This design was run with modified .lib files in place of the original ASAP7 PDK's. Gate delays, capacitances and power were changed (see the excerpt below), so these are not the results of the original ASAP7. The PDK's .lef, .gds and wire RC files are unchanged.

==> src/rtl/riscv_pkg.sv <==
// Shared RV32I decode constants and writeback-stage types.
package riscv_pkg;

    localparam logic [6:0] OPC_OP     = 7'b0110011;
    localparam logic [6:0] OPC_OP_IMM = 7'b0010011;
    localparam logic [6:0] OPC_LOAD   = 7'b0000011;
    localparam logic [6:0] OPC_LUI    = 7'b0110111;
    localparam logic [6:0] OPC_AUIPC  = 7'b0010111;
    localparam logic [6:0] OPC_JAL    = 7'b1101111;
    localparam logic [6:0] OPC_JALR   = 7'b1100111;

    typedef enum logic {IDLE, WAIT_LOAD} wb_state_e;

    typedef enum logic [2:0] {
        SRC_NONE,
        SRC_R,
        SRC_I,
        SRC_U,
        SRC_LINK,
        SRC_LOAD
    } wb_src_e;

    function automatic wb_src_e decode_src(input logic [6:0] opcode);
        case (opcode)
            OPC_OP:              return SRC_R;
            OPC_OP_IMM:          return SRC_I;
            OPC_LUI, OPC_AUIPC:  return SRC_U;
            OPC_JAL, OPC_JALR:   return SRC_LINK;
            OPC_LOAD:            return SRC_LOAD;
            default:             return SRC_NONE;
        endcase
    endfunction

endpackage

==> src/rtl/regfile_2r1w.sv <==
// Two-read one-write RV32I register file; x0 is hardwired to zero.
// Define REGFILE_BYPASS_EN to forward same-cycle write data to the read ports.
module regfile_2r1w (
    input  logic        clk,
    input  logic        rst_n,
    input  logic        we,
    input  logic [4:0]  waddr,
    input  logic [31:0] wdata,
    input  logic [4:0]  raddr1,
    input  logic [4:0]  raddr2,
    output logic [31:0] rdata1,
    output logic [31:0] rdata2
);

    logic [31:0] regs [1:31];
    logic        wr_live;

    assign wr_live = we && (waddr != 5'd0);

    // NOTE: the array is reset because the core relies on all registers reading 0
    // after reset; this forces flops rather than a RAM macro.
    always_ff @(posedge clk or negedge rst_n) begin
        if (!rst_n) begin
            for (int i = 1; i < 32; i++) regs[i] <= '0;
        end else if (wr_live) begin
            regs[waddr] <= wdata;
        end
    end

    always_comb begin
        rdata1 = (raddr1 == 5'd0) ? '0 : regs[raddr1];
        rdata2 = (raddr2 == 5'd0) ? '0 : regs[raddr2];
`ifdef REGFILE_BYPASS_EN
        if (wr_live && raddr1 == waddr) rdata1 = wdata;
        if (wr_live && raddr2 == waddr) rdata2 = wdata;
`else
`endif
    end

endmodule

==> src/rtl/reg_writeback.sv <==
// Register file plus writeback source select and load-return handshake FSM.
// Optional REGFILE_BYPASS_EN forwards write data to same-cycle reads.
module reg_writeback
    import riscv_pkg::*;
#(
    parameter int unsigned LOAD_TIMEOUT = 16
) (
    input  logic        clk,
    input  logic        rst_n,
    input  logic [31:0] idata,
    input  logic [31:0] regdata_R,
    input  logic [31:0] regdata_I,
    input  logic [31:0] regdata_U,
    input  logic [31:0] pc_plus4,
    input  logic        mem_rvalid,
    input  logic [31:0] mem_rdata,
    output logic [31:0] rv1,
    output logic [31:0] rv2,
    output logic        stall,
    output logic        load_err
);

    localparam logic [7:0] LAST_WAIT = 8'(LOAD_TIMEOUT - 1);

    wb_state_e   state;
    logic [4:0]  ld_rd;
    logic [7:0]  cnt;
    wb_src_e     src;
    logic        timeout;
    logic        we;
    logic [4:0]  waddr;
    logic [31:0] wdata;
    logic        unused_bits;

    assign unused_bits = ^{idata[31:25], idata[14:12]};
    assign src         = decode_src(idata[6:0]);
    assign timeout     = (state == WAIT_LOAD) && !mem_rvalid && (cnt == LAST_WAIT);
    assign stall       = ((state == IDLE) && (src == SRC_LOAD)) ||
                         ((state == WAIT_LOAD) && !mem_rvalid && !timeout);

    // NOTE: every output of this block gets a default first so no latch is inferred.
    always_comb begin
        we    = 1'b0;
        waddr = idata[11:7];
        wdata = '0;
        if (state == IDLE) begin
            case (src)
                SRC_R:    begin we = 1'b1; wdata = regdata_R; end
                SRC_I:    begin we = 1'b1; wdata = regdata_I; end
                SRC_U:    begin we = 1'b1; wdata = regdata_U; end
                SRC_LINK: begin we = 1'b1; wdata = pc_plus4;  end
                default:  we = 1'b0;
            endcase
        end else if (mem_rvalid) begin
            we    = 1'b1;
            waddr = ld_rd;
            wdata = mem_rdata;
        end
    end

    // NOTE: sequential state uses non-blocking assignments so all flops update
    // from pre-edge values regardless of statement order.
    always_ff @(posedge clk or negedge rst_n) begin
        if (!rst_n) begin
            state    <= IDLE;
            ld_rd    <= '0;
            cnt      <= '0;
            load_err <= 1'b0;
        end else begin
            load_err <= 1'b0;
            case (state)
                IDLE: begin
                    if (src == SRC_LOAD) begin
                        ld_rd <= idata[11:7];
                        cnt   <= '0;
                        state <= WAIT_LOAD;
                    end
                end
                WAIT_LOAD: begin
                    if (mem_rvalid) begin
                        state <= IDLE;
                    end else if (timeout) begin
                        state    <= IDLE;
                        load_err <= 1'b1;
                    end else begin
                        cnt <= cnt + 8'd1;
                    end
                end
                default: state <= IDLE;
            endcase
        end
    end

    regfile_2r1w u_regfile (
        .clk    (clk),
        .rst_n  (rst_n),
        .we     (we),
        .waddr  (waddr),
        .wdata  (wdata),
        .raddr1 (idata[19:15]),
        .raddr2 (idata[24:20]),
        .rdata1 (rv1),
        .rdata2 (rv2)
    );

endmodule

==> config.mk <==
export PLATFORM = asap7
export DESIGN_NAME = reg_writeback
export DESIGN_NICKNAME = d
export VERILOG_FILES = /design/src/rtl/riscv_pkg.sv /design/src/rtl/regfile_2r1w.sv /design/src/rtl/reg_writeback.sv
export SDC_FILE = /design/constraint.sdc
export NUM_CORES = 2
export LEC_CHECK = 0
export ABC_AREA = 1
export BUFFER_PORTS_ARGS = -buffer_cell BUFx3_ASAP7_75t_R
export CORE_AREA = 1 1 55.9 56.1
export CORNER = WC
export CTS_BUF_LIST = BUFx8_ASAP7_75t_R BUFx16f_ASAP7_75t_R
export CTS_CLUSTER_SIZE = 14
export DETAILED_ROUTE_END_ITERATION = 8
export DIE_AREA = 0 0 56.9 57.1
export GPL_ROUTABILITY_DRIVEN = 1
export SETUP_SLACK_MARGIN = 40.0
export SYNTH_ARGS = -nofsm -noshare
export SYNTH_HDL_FRONTEND = slang
export SYNTH_SLANG_ARGS = --single-unit
export WC_NLDM_LIB_FILES = /design/modified/asap7sc7p5t_AO_RVT_SS_nldm_211120.lib /design/modified/asap7sc7p5t_INVBUF_RVT_SS_nldm_220122.lib /design/modified/asap7sc7p5t_OA_RVT_SS_nldm_211120.lib /design/modified/asap7sc7p5t_SIMPLE_RVT_SS_nldm_211120.lib /design/modified/asap7sc7p5t_SEQ_RVT_SS_nldm_220123.lib
==> constraint.sdc <==
# times in ps, capacitances in fF
create_clock -name clk -period 630 [get_ports clk]
set_clock_uncertainty 20 [all_clocks]
set_input_delay 0 -clock clk [delete_from_list [all_inputs] [get_ports clk]]
set_output_delay 0 -clock clk [all_outputs]
set_load 3 [all_outputs]
==> asap7_excerpts/config.mk <==
# Some lines of asap7/config.mk
# The design's config.mk overrides what is set with ?=.
export DONT_USE_CELLS          = *x1p*_ASAP7* *xp*_ASAP7*
export DONT_USE_CELLS          += SDF* ICG*
export IO_PLACER_H             ?= M4
export IO_PLACER_V             ?= M5
export PLACE_DENSITY ?= 0.60
export MIN_ROUTING_LAYER       ?= M2
export MIN_CLK_ROUTING_LAYER   ?= M4
export MAX_ROUTING_LAYER       ?= M7
==> asap7_excerpts/tech.lef <==
# Some lines of asap7/lef/asap7_tech_1x_201209.lef
LAYER M1
  TYPE ROUTING ;
  DIRECTION VERTICAL ;
  PITCH 0.036 ;
  WIDTH 0.018 ;
END M1
LAYER M2
  TYPE ROUTING ;
  DIRECTION HORIZONTAL ;
  WIDTH 0.018 ;
  PITCH 0.045 0.036 ;
END M2
LAYER M3
  TYPE ROUTING ;
  DIRECTION VERTICAL ;
  PITCH 0.036 ;
  WIDTH 0.018 ;
END M3
LAYER M4
  TYPE ROUTING ;
  DIRECTION HORIZONTAL ;
  PITCH 0.048 ;
  WIDTH 0.024 ;
END M4
LAYER M5
  TYPE ROUTING ;
  DIRECTION VERTICAL ;
  PITCH 0.048 ;
  WIDTH 0.024 ;
END M5
LAYER M6
  TYPE ROUTING ;
  DIRECTION HORIZONTAL ;
  PITCH 0.064 ;
  WIDTH 0.032 ;
END M6
LAYER M7
  TYPE ROUTING ;
  DIRECTION VERTICAL ;
  PITCH 0.064 ;
  WIDTH 0.032 ;
  TYPE ROUTING ;
  DIRECTION VERTICAL ;
END M7
# Some lines of asap7/lef/asap7sc7p5t_28_R_1x_220121a.lef
SITE asap7sc7p5t
  CLASS CORE ;
  SIZE 0.054 BY 0.270 ;
END asap7sc7p5t
==> asap7_excerpts/setRC.tcl <==
# Some lines of asap7/setRC.tcl
# kohm/um and fF/um, for estimates until the routed wires are extracted.
set_layer_rc -layer M2 -resistance 4.62311E-02 -capacitance 1.84542E-01
set_layer_rc -layer M3 -resistance 3.63251E-02 -capacitance 1.53955E-01
set_layer_rc -layer M4 -resistance 2.03083E-02 -capacitance 1.89434E-01
set_layer_rc -layer M5 -resistance 1.93005E-02 -capacitance 1.71593E-01
set_layer_rc -layer M6 -resistance 1.18619E-02 -capacitance 1.76146E-01
set_layer_rc -layer M7 -resistance 1.25311E-02 -capacitance 1.47030E-01
set_wire_rc -signal -resistance 3.23151E-02 -capacitance 1.73323E-01
set_wire_rc -clock -resistance 5.13971E-02 -capacitance 1.44549E-01
==> asap7_excerpts/modified/cells.lib <==
/* modified .lib (not the original values) */
/* An excerpt, not the whole library; the values are the modified ones that the flow read. It holds,
   for a selection of cell families, the type with the most total area after synthesis. It also
   covers part of the worst setup path after layout. Delay tables are given for some arcs of that
   path, cut to the rows and columns near its slews and loads. The other tables are samples, cut to
   their first index points. Units and nominal conditions, the same in each file, are given once.
   Other cells, attributes and tables are omitted. */
/* /design/modified/asap7sc7p5t_AO_RVT_SS_nldm_211120.lib (modified) */
library (asap7sc7p5t_AO_RVT_SS_nldm_211120) {
  delay_model : table_lookup;
  capacitive_load_unit (1,ff);
  leakage_power_unit : "1pW";
  time_unit : "1ps";
  voltage_unit : "1V";
  nom_voltage : 0.63;
  lu_table_template (delay_template_7x7_x1) {
    variable_1 : input_net_transition;
    variable_2 : total_output_net_capacitance;
  }
  power_lut_template (power_template_7x7_x1) {
    variable_1 : input_transition_time;
    variable_2 : total_output_net_capacitance;
  }
  cell (AO21x1_ASAP7_75t_R) {
    area : 0.08748;
    pin (Y) {
      direction : output;
      function : "(A1 * A2) + (B)";
      timing () {
        related_pin : "A1";
        timing_sense : positive_unate;
        timing_type : combinational;
        cell_rise (delay_template_7x7_x1) {
          index_1 ("10, 20, 40");
          index_2 ("0.72, 1.44, 2.88");
          values ( \
            "17.7921, 21.396, 28.0308", \
            "19.4674, 23.0477, 29.6848", \
            "22.4716, 26.0968, 32.765" \
          );
        }
      }
    }
    pin (A1) {
      direction : input;
      capacitance : 0.576247;
      rise_capacitance : 0.576247;
      fall_capacitance : 0.567907;
    }
    pin (A2) {
      direction : input;
      capacitance : 0.591642;
      rise_capacitance : 0.591376;
      fall_capacitance : 0.591642;
    }
    pin (B) {
      direction : input;
      capacitance : 0.592638;
      rise_capacitance : 0.588382;
      fall_capacitance : 0.592638;
    }
  }
  cell (AOI21x1_ASAP7_75t_R) {
    area : 0.11664;
    leakage_power () {
      value : 1645.98;
    }
    pin (Y) {
      direction : output;
      function : "(!A1 * !B) + (!A2 * !B)";
      internal_power () {
        related_pin : "B";
        when : "(!A1 * !A2)";
        rise_power (power_template_7x7_x1) {
          index_1 ("5, 10, 20");
          index_2 ("0.36, 0.72");
          values ( \
            "0.158515, 0.160456", \
            "0.155783, 0.156813", \
            "0.15263, 0.153644" \
          );
        }
      }
    }
    pin (A1) {
      direction : input;
      capacitance : 1.15298;
      rise_capacitance : 1.14331;
      fall_capacitance : 1.15298;
    }
    pin (A2) {
      direction : input;
      capacitance : 0.991594;
      rise_capacitance : 0.991594;
      fall_capacitance : 0.989075;
    }
    pin (B) {
      direction : input;
      capacitance : 1.19431;
      rise_capacitance : 1.19431;
      fall_capacitance : 1.19195;
    }
  }
}
/* /design/modified/asap7sc7p5t_INVBUF_RVT_SS_nldm_220122.lib (modified) */
library (asap7sc7p5t_INVBUF_RVT_SS_nldm_211120) {
  lu_table_template (delay_template_7x7_x1) {
    variable_1 : input_net_transition;
    variable_2 : total_output_net_capacitance;
  }
  cell (BUFx2_ASAP7_75t_R) {
    area : 0.0729;
    leakage_power () {
      value : 2583.68;
    }
    pin (Y) {
      direction : output;
      function : "A";
    }
    pin (A) {
      direction : input;
      capacitance : 0.51663;
      rise_capacitance : 0.51663;
      fall_capacitance : 0.516502;
    }
  }
  cell (BUFx3_ASAP7_75t_R) {
    area : 0.08748;
    pin (Y) {
      direction : output;
      function : "A";
      timing () {
        related_pin : "A";
        timing_sense : positive_unate;
        timing_type : combinational;
        cell_fall (delay_template_7x7_x1) {
          index_1 ("20, 40");
          index_2 ("2.88, 5.76");
          values ( \
            "29.1244, 34.0434", \
            "35.1509, 40.0885" \
          );
        }
      }
    }
    pin (A) {
      direction : input;
      capacitance : 0.599461;
      rise_capacitance : 0.599409;
      fall_capacitance : 0.599461;
    }
  }
  cell (INVx1_ASAP7_75t_R) {
    area : 0.04374;
    leakage_power () {
      value : 523.297;
    }
    pin (Y) {
      direction : output;
      function : "!A";
      timing () {
        related_pin : "A";
        timing_sense : negative_unate;
        timing_type : combinational;
        cell_rise (delay_template_7x7_x1) {
          index_1 ("20, 40, 80, 160");
          index_2 ("1.44, 2.88");
          values ( \
            "18.4265, 26.9704", \
            "24.6801, 33.9533", \
            "33.1214, 45.9301", \
            "44.0321, 61.9294" \
          );
        }
      }
    }
    pin (A) {
      direction : input;
      capacitance : 0.752396;
      rise_capacitance : 0.752396;
      fall_capacitance : 0.751546;
    }
  }
}
/* /design/modified/asap7sc7p5t_OA_RVT_SS_nldm_211120.lib (modified) */
library (asap7sc7p5t_OA_RVT_SS_nldm_211120) {
  lu_table_template (delay_template_7x7_x1) {
    variable_1 : input_net_transition;
    variable_2 : total_output_net_capacitance;
  }
  power_lut_template (power_template_7x7_x1) {
    variable_1 : input_transition_time;
    variable_2 : total_output_net_capacitance;
  }
  cell (OAI21x1_ASAP7_75t_R) {
    area : 0.11664;
    leakage_power () {
      value : 2329.24;
    }
    pin (Y) {
      direction : output;
      function : "(!A1 * !A2) + (!B)";
      timing () {
        related_pin : "A1";
        timing_sense : negative_unate;
        timing_type : combinational;
        cell_rise (delay_template_7x7_x1) {
          index_1 ("5, 10, 20");
          index_2 ("0.72, 1.44, 2.88");
          values ( \
            "10.7296, 14.0497, 20.5879", \
            "11.7313, 15.0356, 21.6208", \
            "13.8794, 17.192, 23.7893" \
          );
        }
      }
      internal_power () {
        related_pin : "B";
        when : "(!A1 * A2)";
        rise_power (power_template_7x7_x1) {
          index_1 ("5, 10");
          index_2 ("0.72, 1.44, 2.88");
          values ( \
            "0.158791, 0.160778, 0.162521", \
            "0.155968, 0.157951, 0.160762" \
          );
        }
      }
    }
    pin (A1) {
      direction : input;
      capacitance : 1.07965;
      rise_capacitance : 1.07965;
      fall_capacitance : 1.0694;
    }
    pin (A2) {
      direction : input;
      capacitance : 0.918085;
      rise_capacitance : 0.918085;
      fall_capacitance : 0.916124;
    }
    pin (B) {
      direction : input;
      capacitance : 1.22594;
      rise_capacitance : 1.22497;
      fall_capacitance : 1.22594;
    }
  }
}
/* /design/modified/asap7sc7p5t_SIMPLE_RVT_SS_nldm_211120.lib (modified) */
library (asap7sc7p5t_SIMPLE_RVT_SS_nldm_211120) {
  lu_table_template (delay_template_7x7_x1) {
    variable_1 : input_net_transition;
    variable_2 : total_output_net_capacitance;
  }
  cell (AND3x1_ASAP7_75t_R) {
    area : 0.08748;
    leakage_power () {
      value : 2065.69;
    }
    pin (Y) {
      direction : output;
      function : "(A * B * C)";
      timing () {
        related_pin : "A";
        timing_sense : positive_unate;
        timing_type : combinational;
        cell_rise (delay_template_7x7_x1) {
          index_1 ("5, 10");
          index_2 ("0.72, 1.44, 2.88");
          values ( \
            "32.363, 38.2503, 48.4639", \
            "33.5846, 39.4372, 49.68" \
          );
        }
      }
    }
    pin (A) {
      direction : input;
      capacitance : 0.658402;
      rise_capacitance : 0.656455;
      fall_capacitance : 0.658402;
    }
    pin (B) {
      direction : input;
      capacitance : 0.61336;
      rise_capacitance : 0.61336;
      fall_capacitance : 0.602381;
    }
    pin (C) {
      direction : input;
      capacitance : 0.612412;
      rise_capacitance : 0.612412;
      fall_capacitance : 0.599311;
    }
  }
  cell (NAND2x1_ASAP7_75t_R) {
    area : 0.08748;
    leakage_power () {
      value : 1254.48;
    }
    pin (Y) {
      direction : output;
      function : "(!A) + (!B)";
      timing () {
        related_pin : "B";
        timing_sense : negative_unate;
        timing_type : combinational;
        cell_rise (delay_template_7x7_x1) {
          index_1 ("20, 40, 80");
          index_2 ("5.76, 11.52, 23.04");
          values ( \
            "35.3902, 61.2051, 112.734", \
            "40.4798, 66.2257, 117.832", \
            "50.949, 76.6773, 127.919" \
          );
        }
      }
    }
    pin (A) {
      direction : input;
      capacitance : 1.00814;
      rise_capacitance : 1.00814;
      fall_capacitance : 0.972738;
    }
    pin (B) {
      direction : input;
      capacitance : 1.00764;
      rise_capacitance : 1.00754;
      fall_capacitance : 1.00764;
    }
  }
  cell (NOR2x1_ASAP7_75t_R) {
    area : 0.08748;
    leakage_power () {
      value : 1041.45;
    }
    pin (Y) {
      direction : output;
      function : "(!A * !B)";
      timing () {
        related_pin : "B";
        timing_sense : negative_unate;
        timing_type : combinational;
        cell_fall (delay_template_7x7_x1) {
          index_1 ("40, 80");
          index_2 ("2.88, 5.76, 11.52");
          values ( \
            "22.7329, 32.1908, 50.8982", \
            "31.0711, 42.4783, 61.1855" \
          );
        }
      }
    }
    pin (A) {
      direction : input;
      capacitance : 1.29748;
      rise_capacitance : 1.26007;
      fall_capacitance : 1.29748;
    }
    pin (B) {
      direction : input;
      capacitance : 1.3188;
      rise_capacitance : 1.3188;
      fall_capacitance : 1.31642;
    }
  }
  cell (OR3x1_ASAP7_75t_R) {
    area : 0.08748;
    leakage_power () {
      value : 1057.53;
    }
    pin (Y) {
      direction : output;
      function : "(A) + (B) + (C)";
      timing () {
        related_pin : "A";
        timing_sense : positive_unate;
        timing_type : combinational;
        cell_rise (delay_template_7x7_x1) {
          index_1 ("5, 10, 20");
          index_2 ("0.72, 1.44");
          values ( \
            "15.4006, 19.3022", \
            "16.7968, 20.7175", \
            "19.5811, 23.481" \
          );
        }
      }
    }
    pin (A) {
      direction : input;
      capacitance : 0.626064;
      rise_capacitance : 0.626064;
      fall_capacitance : 0.62522;
    }
    pin (B) {
      direction : input;
      capacitance : 0.582429;
      rise_capacitance : 0.574912;
      fall_capacitance : 0.582429;
    }
    pin (C) {
      direction : input;
      capacitance : 0.583023;
      rise_capacitance : 0.572839;
      fall_capacitance : 0.583023;
    }
  }
  cell (TIEHIx1_ASAP7_75t_R) {
    area : 0.04374;
    leakage_power () {
      value : 0.925386;
    }
    pin (H) {
      direction : output;
      function : "1";
    }
  }
  cell (XNOR2x2_ASAP7_75t_R) {
    area : 0.16038;
    leakage_power () {
      value : 3739.15;
    }
    pin (Y) {
      direction : output;
      function : "(A * B) + (!A * !B)";
      timing () {
        related_pin : "A";
        timing_sense : positive_unate;
        timing_type : combinational;
        when : "B";
        cell_rise (delay_template_7x7_x1) {
          index_1 ("5, 10, 20");
          index_2 ("1.44, 2.88, 5.76");
          values ( \
            "37.382, 44.2809, 56.201", \
            "38.9334, 45.8347, 57.7559", \
            "41.9911, 48.8797, 60.8046" \
          );
        }
      }
    }
    pin (A) {
      direction : input;
      capacitance : 0.820994;
      rise_capacitance : 0.820253;
      fall_capacitance : 0.820994;
    }
    pin (B) {
      direction : input;
      capacitance : 0.7815;
      rise_capacitance : 0.7815;
      fall_capacitance : 0.70402;
    }
  }
}
/* /design/modified/asap7sc7p5t_SEQ_RVT_SS_nldm_220123.lib (modified) */
library (asap7sc7p5t_SEQ_RVT_SS_nldm_220123) {
  lu_table_template (delay_template_7x7) {
    variable_1 : input_net_transition;
    variable_2 : total_output_net_capacitance;
  }
  power_lut_template (passive_power_template_7x1) {
    variable_1 : input_transition_time;
  }
  cell (DFFASRHQNx1_ASAP7_75t_R) {
    area : 0.37908;
    leakage_power () {
      value : 4765.22;
    }
    pin (QN) {
      direction : output;
      function : "IQN";
      timing () {
        related_pin : "CLK";
        timing_sense : non_unate;
        timing_type : rising_edge;
        cell_fall (delay_template_7x7) {
          index_1 ("10, 20");
          index_2 ("0.72, 1.44");
          values ( \
            "80.5339, 89.7206", \
            "84.1614, 93.3251" \
          );
        }
      }
    }
    pin (CLK) {
      direction : input;
      capacitance : 0.438322;
      rise_capacitance : 0.438322;
      fall_capacitance : 0.43773;
      internal_power () {
        when : "(!D * !RESETN * !SETN * !QN)";
        rise_power (passive_power_template_7x1) {
          index_1 ("5, 10");
          values ( \
            "0.176182, 0.174878" \
          );
        }
      }
    }
    pin (D) {
      direction : input;
      capacitance : 0.533089;
      rise_capacitance : 0.533089;
      fall_capacitance : 0.52691;
    }
    pin (RESETN) {
      direction : input;
      capacitance : 0.711065;
      rise_capacitance : 0.711065;
      fall_capacitance : 0.708077;
    }
    pin (SETN) {
      direction : input;
      capacitance : 1.03667;
      rise_capacitance : 1.03667;
      fall_capacitance : 1.03616;
    }
    ff (IQN,IQNN) {
      clear : "!SETN";
      clocked_on : "CLK";
      next_state : "!D";
      preset : "!RESETN";
    }
  }
}
# results with the modified .lib
Yosys cells after proc, flatten, opt, wreduce, memory -nomap -nowiden
Index checks and enable logic that the tools add are counted.
{"block": "op_classes", "add_sub_neg": 1, "order_cmp": 4, "eq_ne": 16, "n_mux": 31, "bitwise_logic": 4, "reduce_logical": 17}
{"op": "$bwmux 992", "count": 1}
{"op": "$bmux 32 s5", "count": 2}
{"op": "$mux 32", "count": 9}
{"op": "$demux 32 s5", "count": 1}
{"op": "$pmux 32 s4", "count": 1}
{"op": "$mux 8", "count": 3}
{"op": "$ge 6x6->1 const B", "count": 3}
{"op": "$not 5->6", "count": 3}
{"op": "$pmux 8 s2", "count": 1}
{"op": "$pmux 3 s5", "count": 1}
{"op": "$eq 7x5->1 const B", "count": 2}
{"op": "$eq 7x6->1 const B", "count": 2}
{"op": "$eq 7x7->1 const B", "count": 2}
{"op": "$logic_not 5->1", "count": 2}
{"op": "$mux 5", "count": 2}
{"op": "$mux 1", "count": 9}
{"op": "$add 8x1->8 const B", "count": 1}
{"op": "$eq 8x4->1 const B", "count": 1}
{"op": "$eq 7x2->1 const B", "count": 1}
{"op": "$eq 3x2->1 const B", "count": 2}
{"op": "$eq 3x3->1 const B", "count": 2}
{"op": "$logic_and 1x1->1", "count": 6}
{"op": "$lt 6x1->1 const B", "count": 1}
{"op": "$reduce_bool 5->1", "count": 1}
{"op": "11 further kinds", "count": 14}
{"block": "word_totals", "regBits": 1007, "in_bits": 195, "output_inout_bits": 66, "wordCells": 108}

Depth between registers and ports, before layout
{"block": "logic_depth", "depth_word": 8, "depth_mapped": 13, "depth_no_buf": 11}

Hierarchy
From an unflattened synthesis, not the netlist that was laid out.
{"block": "unflattened", "cells_unflattened": 9582, "area_unflattened_um2": 1187.585}
{"mod": "regfile_2r1w", "n_inst": 1, "cells_each": 9099, "area_each_um2": 1130.941}
{"mod": "reg_writeback", "n_inst": 1, "cells_each": 483, "area_each_um2": 56.643}

Least setup slack after synthesis
OpenSTA, ideal clock, no wires.
{"block": "synth_path", "path_kind": "register to register", "startpoint": "reg state", "endpoint": "reg u_regfile.regs[457] (netlist name)", "t_arrival_ps": 431.5, "path_slack_ps": 142.8, "path_stages_with_launch": 12, "path_buffers": 3, "period_less_slack_ps": 487.2, "path_cell_list": "DFFASRHQNx1 > BUFx6f > NOR2x2 > INVx1 > OAI21x1 > INVx2 > NAND2x2 > INVx2 > BUFx2 > BUFx2 > AO21x1 > OAI21x1"}
{"block": "synth_via", "elab_chain_len": 7, "elab_cells_between_ends": 12}
{"item": "from (decl)", "line": "reg_writeback.sv:25", "text": "wb_state_e state;"}
{"item": "from (signal assigned)", "line": "reg_writeback.sv:65", "text": "state <= IDLE;"}
{"item": "from (signal assigned)", "line": "reg_writeback.sv:76", "text": "state <= WAIT_LOAD;"}
{"item": "from (signal assigned)", "line": "reg_writeback.sv:81", "text": "state <= IDLE;"}
{"item": "$mux 5", "line": "reg_writeback.sv:46", "text": "if (state == IDLE) begin"}
{"item": "$not 5->6 (implied by the code)", "line": "regfile_2r1w.sv:26", "text": "regs[waddr] <= wdata;"}
{"item": "$ge 6x6->1 (implied by the code) or $lt 6x1->1 (tied branches)", "line": "regfile_2r1w.sv:26"}
{"item": "$logic_and 1x1->1 (implied by the code)", "line": "regfile_2r1w.sv:26"}
{"item": "$mux 32 (implied by the code)", "line": "regfile_2r1w.sv:26"}
{"item": "$demux 32 s5", "line": "regfile_2r1w.sv:26"}
{"item": "$bwmux 992", "line": "regfile_2r1w.sv:26"}
{"item": "to (signal, indexed assignment)", "line": "regfile_2r1w.sv:26"}
{"item": "to (decl)", "line": "regfile_2r1w.sv:15", "text": "logic [31:0] regs [1:31];"}
Parallel ways exist; a longest one is shown, timed or not.
A chain may end at the register's enable or synchronous reset.

Worst setup path in the final report
{"block": "layout_path", "startpoint": "reg state", "endpoint": "reg u_regfile.regs[555] (netlist name)"}
Same word-level chain as after synthesis.

Cells and area after synthesis, for the excerpt's cell types
{"cell_type": "DFFASRHQNx1", "count": 1007, "area_um2": 381.734}
{"cell_type": "AOI21x1", "count": 1807, "area_um2": 210.768}
{"cell_type": "AO21x1", "count": 1414, "area_um2": 123.697}
{"cell_type": "OAI21x1", "count": 937, "area_um2": 109.292}
{"cell_type": "BUFx2", "count": 737, "area_um2": 53.727}
{"cell_type": "INVx1", "count": 963, "area_um2": 42.122}
{"cell_type": "NAND2x1", "count": 137, "area_um2": 11.985}
{"cell_type": "BUFx3", "count": 82, "area_um2": 7.173}
{"cell_type": "NOR2x1", "count": 75, "area_um2": 6.561}
{"cell_type": "OR3x1", "count": 71, "area_um2": 6.211}
{"cell_type": "AND3x1", "count": 33, "area_um2": 2.887}
{"cell_type": "XNOR2x2", "count": 1, "area_um2": 0.160}
{"cell_type": "TIEHIx1", "count": 1, "area_um2": 0.044}
{"cell_type": "types not in the excerpt (16)", "count": 863, "area_um2": 92.335}
{"cell_type": "all cells", "count": 8128, "area_um2": 1048.696}

Slew, load and delay along the final worst setup path
Loads are pin plus wire capacitance. Wire resistance can move a delay away from a plain table lookup.
{"block": "layout_launch", "path_kind": "register to register", "launch_clock_arrival_ps": 112.6}
{"cell_type": "DFFASRHQNx1", "arc": "CLK -> QN", "edges": "rise -> fall", "input_wire_delay_ps": 0.0, "in_slew_ps": 15.7, "fanout": 2, "load_cap_fF": 1.18, "cell_delay_ps": 88.5}
{"cell_type": "BUFx3", "arc": "A -> Y", "edges": "fall -> fall", "input_wire_delay_ps": 0.0, "in_slew_ps": 39.9, "fanout": 4, "load_cap_fF": 5.67, "cell_delay_ps": 39.3}
{"cell_type": "INVx2", "arc": "A -> Y", "edges": "fall -> rise", "input_wire_delay_ps": 1.1, "in_slew_ps": 24.4, "fanout": 7, "load_cap_fF": 4.58, "cell_delay_ps": 24.2}
{"cell_type": "AO21x1", "arc": "A1 -> Y", "edges": "rise -> rise", "input_wire_delay_ps": 0.2, "in_slew_ps": 35.4, "fanout": 1, "load_cap_fF": 1.15, "cell_delay_ps": 23.9}
{"cell_type": "NAND2x1", "arc": "A -> Y", "edges": "rise -> fall", "input_wire_delay_ps": 0.1, "in_slew_ps": 17.4, "fanout": 4, "load_cap_fF": 6.11, "cell_delay_ps": 25.8}
{"cell_type": "INVx1", "arc": "A -> Y", "edges": "fall -> rise", "input_wire_delay_ps": 1.2, "in_slew_ps": 46.1, "fanout": 2, "load_cap_fF": 2.86, "cell_delay_ps": 35.5}
{"cell_type": "NOR2x1", "arc": "B -> Y", "edges": "rise -> fall", "input_wire_delay_ps": 0.2, "in_slew_ps": 47.1, "fanout": 2, "load_cap_fF": 3.36, "cell_delay_ps": 25.7}
{"cell_type": "NAND2x1", "arc": "B -> Y", "edges": "fall -> rise", "input_wire_delay_ps": 0.2, "in_slew_ps": 34.8, "fanout": 2, "load_cap_fF": 6.45, "cell_delay_ps": 41.7}
{"cell_type": "INVx6", "arc": "A -> Y", "edges": "rise -> fall", "input_wire_delay_ps": 1.0, "in_slew_ps": 77.7, "fanout": 17, "load_cap_fF": 26.98, "cell_delay_ps": 40.0}
{"cell_type": "NAND2x2", "arc": "A -> Y", "edges": "fall -> rise", "input_wire_delay_ps": 11.1, "in_slew_ps": 73.1, "fanout": 6, "load_cap_fF": 10.14, "cell_delay_ps": 47.1}
{"cell_type": "INVx3", "arc": "A -> Y", "edges": "rise -> fall", "input_wire_delay_ps": 0.5, "in_slew_ps": 65.8, "fanout": 16, "load_cap_fF": 27.85, "cell_delay_ps": 53.5}
{"cell_type": "AOI21x1", "arc": "A1 -> Y", "edges": "fall -> rise", "input_wire_delay_ps": 26.0, "in_slew_ps": 132.3, "fanout": 1, "load_cap_fF": 0.77, "cell_delay_ps": 21.3}
{"block": "layout_path_end", "t_arrival_ps": 620.7, "t_required_ps": 682.0, "path_slack_ps": 61.3}

# results with the modified .lib
==> impl_metrics.env <==
export IMPL_status="finished, violations left"
export IMPL_failed_checks="hold timing"
export IMPL_final_nets=9523
export IMPL_worstRegToRegCells=11
export IMPL_min_path_cells=6
export IMPL_drv_slew=0
export IMPL_drt_iter0_drc=1701
export IMPL_wl_m2_mm=11.6
export IMPL_worst_pin_slew_ps=299
export IMPL_fin_crit_sh_pct=90.3
export IMPL_die_w_um=56.9
export IMPL_m4_length_mm=5.33
export IMPL_root_buffer="BUFx16f"
export IMPL_synthCells=8128
export IMPL_drive_gt1_share_pct=19.6
export IMPL_use_m4_pct=4.56
export IMPL_hp_class="in2reg"
export IMPL_slew_headroom_pct=6.55
export IMPL_fin_cells=9943
export IMPL_dp_cells=9580
export IMPL_ys_seq_elements=1007
export IMPL_seq_area_frac_synth_pct=36.4
export IMPL_cp_required_ps=682
export IMPL_die_area_um2=3250
export IMPL_wire_per_inst_um=3.55
export IMPL_gr_usage_m3_pct=26.4
export IMPL_place_area_um2=1110
export IMPL_p_leak_nw=13100
export IMPL_fin_setup_tns_ps=0
export IMPL_holdWs_ps=-2.48
export IMPL_path_clk_slew_ps=16
export IMPL_end_kind="flop"
export IMPL_clock_fmax_mhz=1760
export IMPL_maxCapViolCount=0
export IMPL_finalSetupViolCount=0
export IMPL_port_buffers=250
export IMPL_place_gp_congestion=0.608
export IMPL_drc=0
export IMPL_vias=88100
export IMPL_rsz0062_at_grt="no"
export IMPL_power_w=0.00330
export IMPL_vias_per_cell=8.86
export IMPL_grt_max_degree=77
export IMPL_dr_pass1_iters=6
export IMPL_grt_pass1_vias=75100
export IMPL_synth_cell_types=29
export IMPL_drt_total_wl_mm=35.3
export IMPL_arrival_ps=621
export IMPL_cts_sinks=1007
export IMPL_ioPinCount=261
export IMPL_row_count=203
export IMPL_final_common_cell="AOI21x1"
export IMPL_routed_wl_m3_mm=17.5
export IMPL_core_area_um2=3010
export IMPL_die_h_um=57.1
export IMPL_final_min_clock_period_ps=569
export IMPL_ant_nets=0
export IMPL_irDropWorstVdd_mv=2.24
export IMPL_dp_hpwl_mm=23.2
export IMPL_p_per_area_nw_per_um2=2840
export IMPL_grt_usage_pct=12.7
export IMPL_gr_usage_m2_pct=29.0
export IMPL_clock_path_buffers=3
export IMPL_grt_busiest_layer="M2"
export IMPL_hold_violations=8
export IMPL_htree_levels=3
export IMPL_final_cell_mix="AOI21x1, AO21x1, DFFASRHQNx1, TIEHIx1, INVx1"
export IMPL_cts_buffers=81
export IMPL_initial_utilization_pct=34.9
export IMPL_synth_area_um2=1050
export IMPL_diodes=0
export IMPL_cp_start_kind="flop"
export IMPL_crit_fanout=17
export IMPL_design_area_um2=1160
export IMPL_regToRegSetupSlack_ps=61
export IMPL_final_util_pct=38.6
export IMPL_clk_latency_ps=113
export IMPL_syn_area_per_cell_um2=0.129
export IMPL_grt_overflow=0
export IMPL_grt_first_pass_wirelength_mm=50.0
export IMPL_yosysWarnings=1
export IMPL_cts_tree="built"
export IMPL_crit_type="reg2reg"
export IMPL_syn_to_final_growth_pct=10.8
[final cells by class]
class	instances	area, um^2
clock buffer	84	26.9
clock inverter	3	0.714
fill	14000	1850
inverter	989	44.6
multi-input combinational	5285	559
sequential	1007	382
tap	611	17.8
tie	1007	44.0
timing repair buffer	957	87.2
[Yosys cell counts]
| cell type | number | area share, % |
|---|---|---|
| AOI21x1 | 1807 | 20 |
| AO21x1 | 1414 | 12 |
| DFFASRHQNx1 | 1007 | 36 |
| INVx1 | 963 | 4.0 |
| OAI21x1 | 937 | 10 |
| BUFx2 | 737 | 5.1 |
| OA21x2 | 720 | 7.0 |
| NAND2x1 | 137 | 1.1 |
| BUFx3 | 82 | 0.68 |
| NOR2x1 | 75 | 0.63 |
| OR3x1 | 71 | 0.59 |
| AND3x1 | 33 | 0.28 |
| NOR3x1 | 26 | 0.40 |
| NAND2x2 | 22 | 0.31 |
| NAND3x1 | 18 | 0.28 |
| AOI22x1 | 17 | 0.24 |
| INVx3 | 16 | 0.11 |
| BUFx4f | 13 | 0.14 |
| INVx2 | 10 | 0.056 |
| BUFx4 | 6 | 0.058 |
| BUFx6f | 5 | 0.070 |
| BUFx5 | 3 | 0.033 |
| NOR2x2 | 3 | 0.042 |
| AOI211x1 | 1 | 0.017 |
| NAND3x2 | 1 | 0.028 |
| OAI22x1 | 1 | 0.014 |
| OR4x1 | 1 | 0.0097 |
| TIEHIx1 | 1 | 0.0042 |
| XNOR2x2 | 1 | 0.015 |
[timing repair]
item	4_1_cts	5_1_grt
setup buffers	0	5
endpoints found under the setup margin	0	117
hold buffers	270	0
endpoints found under the hold margin	1335	0
[final timing paths]
check | startpoint | endpoint
setup / recovery | state | u_regfile.regs[555]
hold / removal | regdata_U[1] | u_regfile.regs[833]
setup reg to reg | state | u_regfile.regs[555]
hold reg to reg | cnt[3] | cnt[3]
max in group asynchronous | rst_n | u_regfile.regs[142]
min in group asynchronous | rst_n | ld_rd[3]
[layer usage]
metal | vias up | part of all wire, %
M1 | 29000 | -
M2 | 50600 | 33
M3 | 7953 | 50
M4 | 549 | 15
M5 | 8 | 2.4
M6 | 0 | 0.099
M7 | - | 0
[per-stage QoR]
step,setup WS (ps),hold WS (ps)
2_1_floorplan,143,-47.7
3_3_place_gp,56.9,-11.0
3_5_place_dp,53.8,-12.9
4_1_cts,41.3,0.0845
5_1_grt,55.3,4.84
6_report,61.3,-2.48
[where the power goes]
part	internal (W)	switching, W
Clock	0.000580	0.000576
Combinational	0.000306	0.000678
Sequential	0.00105	0.0000979
Total	0.00194	0.00135
[registers in the layout (all words and copies together) (netlist names)]
register and count:
load_err 1, cnt 8, ld_rd 5, u_regfile.regs 992
state 1
[critical path, stage by stage (launching register included)]
cell and delay (ps):
DFFASRHQNx1 89, BUFx3 39, INVx2 24, AO21x1 24, NAND2x1 26, INVx1 36
NOR2x1 26, NAND2x1 42, INVx6 40, NAND2x2 47, INVx3 53, AOI21x1 21
[cell families after synthesis]
logic type	synth area share, %
compound gates	49.6
buf+inv	10.3
flops	36.4
simple gates	3.69
xor+xnor	0.0153
other cells	0.00417
Power figures use the tool's default switching activity.
